### config.mk
export PLATFORM = ihp-sg13g2
export DESIGN_NAME = iob_axis_byte_packer
export DESIGN_NICKNAME = d
export VERILOG_FILES = /design/src/rtl/iob_axis_pkg.sv /design/src/rtl/iob_axis_reg_slice.sv /design/src/rtl/iob_axis_byte_packer.sv
export SDC_FILE = /design/constraint.sdc
export NUM_CORES = 1
export LEC_CHECK = 0
export ABC_AREA = 1
export BUFFER_PORTS_ARGS = -buffer_cell sg13g2_buf_2
export CAP_MARGIN = 20
export CELL_PAD_IN_SITES_DETAIL_PLACEMENT = 0
export CELL_PAD_IN_SITES_GLOBAL_PLACEMENT = 1
export CORE_UTILIZATION = 45
export DETAILED_ROUTE_END_ITERATION = 10
export GPL_TIMING_DRIVEN = 1
export PLACE_DENSITY = 0.83
export SYNTH_ARGS = -nofsm -noshare
export SYNTH_HDL_FRONTEND = slang
export SYNTH_HIERARCHICAL = 1
export SYNTH_SLANG_ARGS = --single-unit
### constraint.sdc
create_clock -name clk -period 3.1 [get_ports clk]
set_input_delay 0.62 -clock clk [delete_from_list [all_inputs] [get_ports clk]]
set_output_delay 0.62 -clock clk [all_outputs]
set_load 0.005 [all_outputs]
### src/rtl/iob_axis_pkg.sv
// Shared definitions for the iob AXI-stream blocks (stream-in, stream-out,
// byte packer).
//   pack_state_e : packer FSM encoding (FILL, HOLD)
//   keep_mask(k) : lane mask with the k lowest bits set. Callers cast the
//                  result down to their own lane count.
package iob_axis_pkg;

  typedef enum logic {
    ST_FILL = 1'b0,
    ST_HOLD = 1'b1
  } pack_state_e;

  // Widest lane count the mask helper supports (1024-bit words).
  localparam int unsigned KEEP_MAX = 128;

  function automatic logic [KEEP_MAX-1:0] keep_mask(input int unsigned k);
    keep_mask = '0;
    for (int unsigned i = 0; i < KEEP_MAX; i++) begin
      if (i < k) keep_mask[i] = 1'b1;
    end
  endfunction

endpackage

### src/rtl/iob_axis_reg_slice.sv
// Single-entry AXI-stream holding register.
// Accepts a new entry whenever it is empty or its current entry drains in the
// same cycle, so back-to-back transfers run at full rate. Payload is held
// stable while m_valid_o=1 and m_ready_i=0.
// Ports:
//   clk, rst_n             : clock, async active-low reset (clears payload too)
//   s_data_i/s_valid_i/s_ready_o : upstream side
//   m_data_o/m_valid_o/m_ready_i : downstream side
module iob_axis_reg_slice #(
  parameter int W = 8
) (
  input  logic         clk,
  input  logic         rst_n,
  input  logic [W-1:0] s_data_i,
  input  logic         s_valid_i,
  output logic         s_ready_o,
  output logic [W-1:0] m_data_o,
  output logic         m_valid_o,
  input  logic         m_ready_i
);

  logic         valid_q, valid_d;
  logic [W-1:0] data_q, data_d;
  logic         load;

  assign s_ready_o = ~valid_q | m_ready_i;
  assign load      = s_valid_i & s_ready_o;

  always_comb begin
    valid_d = valid_q;
    data_d  = data_q;
    if (load) begin
      valid_d = 1'b1;
      data_d  = s_data_i;
    end else if (m_ready_i) begin
      valid_d = 1'b0;
    end
  end

  always_ff @(posedge clk or negedge rst_n) begin
    if (!rst_n) begin
      valid_q <= 1'b0;
      data_q  <= '0;
    end else begin
      valid_q <= valid_d;
      data_q  <= data_d;
    end
  end

  assign m_data_o  = data_q;
  assign m_valid_o = valid_q;

endmodule

### src/rtl/iob_axis_byte_packer.sv
// Packs a byte-wide AXI-stream into DATA_W-bit words with tkeep/tlast.
// A frame ending mid-word is flushed as a partial word with unused lanes
// zeroed. The completing byte goes straight into the output register on the
// edge that accepts it when that register is free; otherwise the word waits
// in the accumulator (HOLD) and input is stalled until the sink drains.
//
//   state | meaning
//   FILL  | collecting bytes, s_tready=1
//   HOLD  | complete word waiting for output register, s_tready=0
//
// Build option: define IOB_AXIS_BYTE_PACKER_BIG_ENDIAN_EN to place byte 0 in
// the MSB lane (partial words MSB-aligned, tkeep set from the MSB down).
// Default is little-endian (byte 0 in bits [7:0]).
// Ports:
//   clk, rst_n                  : clock, async active-low reset
//   s_tdata/s_tvalid/s_tready/s_tlast : byte input stream
//   m_tdata/m_tkeep/m_tvalid/m_tready/m_tlast : packed word output stream
//   frame_cnt                   : completed frames (m_tlast handshakes), wraps
module iob_axis_byte_packer
  import iob_axis_pkg::*;
#(
  parameter  int DATA_W = 32,
  localparam int NBYTES = DATA_W / 8,
  localparam int CNT_W  = $clog2(NBYTES) + 1
) (
  input  logic              clk,
  input  logic              rst_n,
  input  logic [7:0]        s_tdata,
  input  logic              s_tvalid,
  output logic              s_tready,
  input  logic              s_tlast,
  output logic [DATA_W-1:0] m_tdata,
  output logic [NBYTES-1:0] m_tkeep,
  output logic              m_tvalid,
  input  logic              m_tready,
  output logic              m_tlast,
  output logic [15:0]       frame_cnt
);

  localparam logic [CNT_W-1:0] FULL_CNT = CNT_W'(NBYTES);
  localparam int               SLICE_W  = DATA_W + NBYTES + 1;

  pack_state_e       state_q, state_d;
  logic [CNT_W-1:0]  cnt_q, cnt_d, cnt_inc;
  logic [DATA_W-1:0] acc_q, acc_d, acc_nxt;
  logic              last_q, last_d;
  logic              ready_en_q;
  logic [15:0]       frame_cnt_q;

  logic              accept;
  logic              complete;
  logic              out_free;
  logic [CNT_W-1:0]  k_out;
  logic [NBYTES-1:0] keep_lo;
  logic [NBYTES-1:0] keep_out;
  logic [DATA_W-1:0] data_out;
  logic              last_out;
  logic              slice_valid;
  logic [SLICE_W-1:0] slice_in;
  logic [SLICE_W-1:0] slice_out;

  // Held low through reset and for the first cycle after release.
  assign s_tready = ready_en_q & (state_q == ST_FILL);
  assign accept   = s_tvalid & s_tready;

  always_comb begin
    cnt_inc = cnt_q + CNT_W'(1);
    acc_nxt = acc_q;
    for (int i = 0; i < NBYTES; i++) begin
      if (cnt_q == CNT_W'(i)) begin
`ifdef IOB_AXIS_BYTE_PACKER_BIG_ENDIAN_EN
        acc_nxt[DATA_W-8-8*i +: 8] = s_tdata;
`else
        acc_nxt[8*i +: 8] = s_tdata;
`endif
      end
    end
    complete = accept & ((cnt_inc == FULL_CNT) | s_tlast);
  end

  // Word presented to the output register: the frozen accumulator in HOLD,
  // or the accumulator merged with the completing byte in FILL.
  always_comb begin
    if (state_q == ST_HOLD) begin
      k_out       = cnt_q;
      data_out    = acc_q;
      last_out    = last_q;
      slice_valid = 1'b1;
    end else begin
      k_out       = cnt_inc;
      data_out    = acc_nxt;
      last_out    = s_tlast;
      slice_valid = complete;
    end
    keep_lo = NBYTES'(keep_mask(32'(k_out)));
`ifdef IOB_AXIS_BYTE_PACKER_BIG_ENDIAN_EN
    keep_out = '0;
    for (int i = 0; i < NBYTES; i++) begin
      keep_out[NBYTES-1-i] = keep_lo[i];
    end
`else
    keep_out = keep_lo;
`endif
    slice_in = {last_out, keep_out, data_out};
  end

  always_comb begin
    state_d = state_q;
    cnt_d   = cnt_q;
    acc_d   = acc_q;
    last_d  = last_q;
    unique case (state_q)
      ST_FILL: begin
        if (complete) begin
          if (out_free) begin
            cnt_d = '0;
            acc_d = '0;
          end else begin
            state_d = ST_HOLD;
            cnt_d   = cnt_inc;
            acc_d   = acc_nxt;
            last_d  = s_tlast;
          end
        end else if (accept) begin
          cnt_d = cnt_inc;
          acc_d = acc_nxt;
        end
      end
      ST_HOLD: begin
        if (out_free) begin
          state_d = ST_FILL;
          cnt_d   = '0;
          acc_d   = '0;
          last_d  = 1'b0;
        end
      end
      default: state_d = ST_FILL;
    endcase
  end

  always_ff @(posedge clk or negedge rst_n) begin
    if (!rst_n) begin
      state_q    <= ST_FILL;
      cnt_q      <= '0;
      acc_q      <= '0;
      last_q     <= 1'b0;
      ready_en_q <= 1'b0;
    end else begin
      state_q    <= state_d;
      cnt_q      <= cnt_d;
      acc_q      <= acc_d;
      last_q     <= last_d;
      ready_en_q <= 1'b1;
    end
  end

  iob_axis_reg_slice #(
    .W (SLICE_W)
  ) u_out_slice (
    .clk       (clk),
    .rst_n     (rst_n),
    .s_data_i  (slice_in),
    .s_valid_i (slice_valid),
    .s_ready_o (out_free),
    .m_data_o  (slice_out),
    .m_valid_o (m_tvalid),
    .m_ready_i (m_tready)
  );

  assign m_tdata = slice_out[DATA_W-1:0];
  assign m_tkeep = slice_out[DATA_W +: NBYTES];
  assign m_tlast = slice_out[SLICE_W-1];

  always_ff @(posedge clk or negedge rst_n) begin
    if (!rst_n) begin
      frame_cnt_q <= '0;
    end else if (m_tvalid & m_tready & m_tlast) begin
      frame_cnt_q <= frame_cnt_q + 16'd1;
    end
  end

  assign frame_cnt = frame_cnt_q;

endmodule

==> results.sh <==
export IMPL_place_gp_congestion=0.4697
export IMPL_synth_area_um2=8413
export IMPL_max_vdd_ir_drop_uv=4208
export IMPL_antennaDiodeCount=0
export IMPL_yosysWarnings=4
export IMPL_synth_area_top_cells="dfrbpq_1 54%, nand3_1 8.1%, o21ai_1 7.7%"
export IMPL_synth_seq_area_share=0.5357
export IMPL_cp_start_kind="flip-flop"
export IMPL_max_slew_margin=0.7989
export IMPL_fin_cells=652
export IMPL_synth_area_per_cell_um2=15.64
export IMPL_min_path_cells=1
export IMPL_cts_tree="built"
export IMPL_cts_hold_buf=0
export IMPL_synth_distinct_cells=23
export IMPL_cp_depth=11
export IMPL_dr_wl_metal3_um=7300
export IMPL_arrival_ps=2150
export IMPL_cts_resized=0
export IMPL_syn2layout_area_growth_pct=13.33
export IMPL_overflow=0
export IMPL_crit_slowest_cell="nor2_1"
export IMPL_worstMarginPinSlew_ps=504.2
export IMPL_fmax_mhz=519.2
export IMPL_grt_max_degree=17
export IMPL_endpoint_kind="flip-flop"
export IMPL_rsz0062_at_grt="no"
export IMPL_tapCellCount=0
export IMPL_die_h_um=171.7
export IMPL_crit_required_ps=3320
export IMPL_wl_metal2_um=7958
export IMPL_crit_path_max_incr_delay_ps=270
export IMPL_clockPowerShare=0.169
export IMPL_antenna_found_initial=0
export IMPL_post_cts_setup_buffers=0
export IMPL_setup_viol=0
export IMPL_final_net_count=663
export IMPL_wire_per_inst_um=23.69
export IMPL_grt_pass1_vias=4085
export IMPL_fanout_violations=1
export IMPL_p_switching_w=0.001014
export IMPL_cts_root_buffer="buf_4"
export IMPL_start_util=0.4665
export IMPL_timing_final_crit_share=0.6214
export IMPL_p_seq_frac=0.584
export IMPL_cts_sinks=92
export IMPL_die_area_um2=29490
export IMPL_drc=0
export IMPL_crit_family="buffers and inverters"
export IMPL_cp_max_fo=8
export IMPL_wirelength_um=15440
export IMPL_rows=35
export IMPL_ys_ff_latch=92
export IMPL_synth_common_cells="92 x dfrbpq_1, 88 x nand2_1, 75 x nand3_1"
export IMPL_path_clk_slew_ps=40
export IMPL_fin_worst_skew_ps=5.444
export IMPL_cts_made_buffers=17
export IMPL_synthFlopType="dfrbpq_1"
export IMPL_violations="max-fanout violations"
export IMPL_r2r_cells=11
export IMPL_via_per_inst=5.863
export IMPL_hold_violations=0
export IMPL_pin_count=68
export IMPL_path_buf_inv=5
export IMPL_drive_above_1_share=0.1426
export IMPL_dp_cells=631
export IMPL_post_route_min_period_ps=1926
export IMPL_clk_latency_ps=340
export IMPL_grt_pass1_wl_um=25260
export IMPL_yosysTopAreaCell="dfrbpq_1"
export IMPL_post_synth_inst_count=538
export IMPL_slew_violations=0
export IMPL_total_power_w=0.004091
export IMPL_cp_cell_sequence="nand2_1 -> nor2_1 -> inv_1 -> a21oi_1 -> inv_1 -> nand2_1 -> buf_1 -> buf_1 -> buf_1 -> nand3_1 -> nand2_1"
export IMPL_ant_nets=0
export IMPL_status="complete, but fails checks"
export IMPL_comb_power_share=0.246
export IMPL_maxCapViolCount=0
export IMPL_p_int_w=0.003077
export IMPL_r2r_setup_slack_ps=1170
export IMPL_drt_pass1_iterations=4
export IMPL_dp_hpwl_um=11790
export IMPL_yosysMostFrequentCell="dfrbpq_1"
export IMPL_fin_tns_setup_ps=0
export IMPL_routed_wl_metal4_um=185
export IMPL_fp_dieW_um=171.7
export IMPL_synth_top_cell_area_share=0.5357
export IMPL_clockBufferDepth=2
export IMPL_switching_share=0.2477
export IMPL_fin_util=0.5287
export IMPL_numPortBuffers=67
export IMPL_path_class="reg -> reg"
export IMPL_p_per_area_nw_per_um2=429.1
export IMPL_h_tree_depth=4
export IMPL_core_area_um2=18040
export IMPL_route_vias_total=3823
export IMPL_min_path_type="reg -> reg"
export IMPL_total_leakage_power_nw=574.8
export IMPL_postSynthNetCount=551
export IMPL_grt_usage=0.07441
export IMPL_drtIter0Drc=230
[placed cells by master, fill, tap and decap left out, drive strengths merged, types with 7 or more instances in the layout]
master	netlist	routed
o21ai	71	71
nand2	92	92
buf	34	144
inv	63	67
nor2b	7	7
nor3	8	8
xnor2	7	7
a21o	33	33
a21oi	40	40
nand3	75	75
dfrbpq	92	92
[kinds of logic (layout without fill, tap and decap cells)]
group | count (synthesis) | in the layout | synth area share
buffers and inverters | 97 | 211 | 0.08087
AND/OR/NAND/NOR | 192 | 192 | 0.1919
AO/OA/AOI/OAI | 144 | 144 | 0.1695
flip-flops | 92 | 92 | 0.5357
other | 1 | 1 | 0.0008626
multiplexers | 1 | 1 | 0.002157
XOR/XNOR | 11 | 11 | 0.01898
[power by group through the flow]
stage | registers (W) | logic (W) | clock network, W
2_1_floorplan | 0.00238 | 0.000659 | 0
3_3_place_gp | 0.00240 | 0.000987 | 0
3_5_place_dp | 0.00241 | 0.00101 | 0
4_1_cts | 0.00239 | 0.00102 | 0.000708
5_1_grt | 0.00243 | 0.00115 | 0.000755
6_report | 0.00239 | 0.00101 | 0.000693
[through the flow]
step                area, um^2  hold WS (ps)  setup WS [ps]
floorplan                 8413         267.9           1344
global placement          9121         270.6           1170
detailed placement        9121         278.8           1141
CTS                       9535         289.9           1210
global route              9535         306.3          982.3
finish                    9535         284.2           1174
[layer usage]
metal | global-route usage | share of wire | up-vias
Metal4 | 0.001385 | 0.012 | 0
Metal5 | 0 | 0 | -
Metal3 | 0.1253 | 0.47 | 33
Metal2 | 0.1759 | 0.52 | 1698
Metal1 | - | - | 2092
[state kept, by name, indices dropped and copies added (netlist names)]
signal,flops
u_out_slice/m_data_o,37
ready_en_q,1
frame_cnt,16
acc_q,32
last_q,1
u_out_slice/m_valid_o,1
state_q,1
cnt_q,3
[area by class of cell]
class / count / area [um^2]
clock buffers: 17 / 391.9
clock inverters: 4 / 21.77
fillers: 1041 / 8500
inverters: 63 / 344.7
multi-input cells: 348 / 3219
flip-flops and latches: 92 / 4507
tie cells: 1 / 7.258
repair buffers: 127 / 1043
[worst paths after layout]
| kind | startpoint | endpoint |
|---|---|---|
| min in group asynchronous | rst_n | u_out_slice/m_data_o[21]$_DFFE_PN0P_ |
| hold / removal | frame_cnt[15]$_DFFE_PN0P_ | frame_cnt[15]$_DFFE_PN0P_ |
| setup reg to reg | cnt_q[0]$_DFFE_PN0P_ | u_out_slice/m_data_o[19]$_DFFE_PN0P_ |
| setup / recovery | cnt_q[0]$_DFFE_PN0P_ | u_out_slice/m_data_o[19]$_DFFE_PN0P_ |
| max in group asynchronous | rst_n | u_out_slice/m_data_o[3]$_DFFE_PN0P_ |
| hold reg to reg | frame_cnt[15]$_DFFE_PN0P_ | frame_cnt[15]$_DFFE_PN0P_ |
[worst register-to-register path, delay by kind of cell (launching register included)]
| kind | cells | stage delay, ps |
|---|---|---|
| AO/OA/AOI/OAI | 1 | 110 |
| buffers and inverters | 5 | 790 |
| flip-flops | 1 | 230 |
| AND/OR/NAND/NOR | 5 | 680 |
No activity file was read; power rests on OpenSTA's default activity.
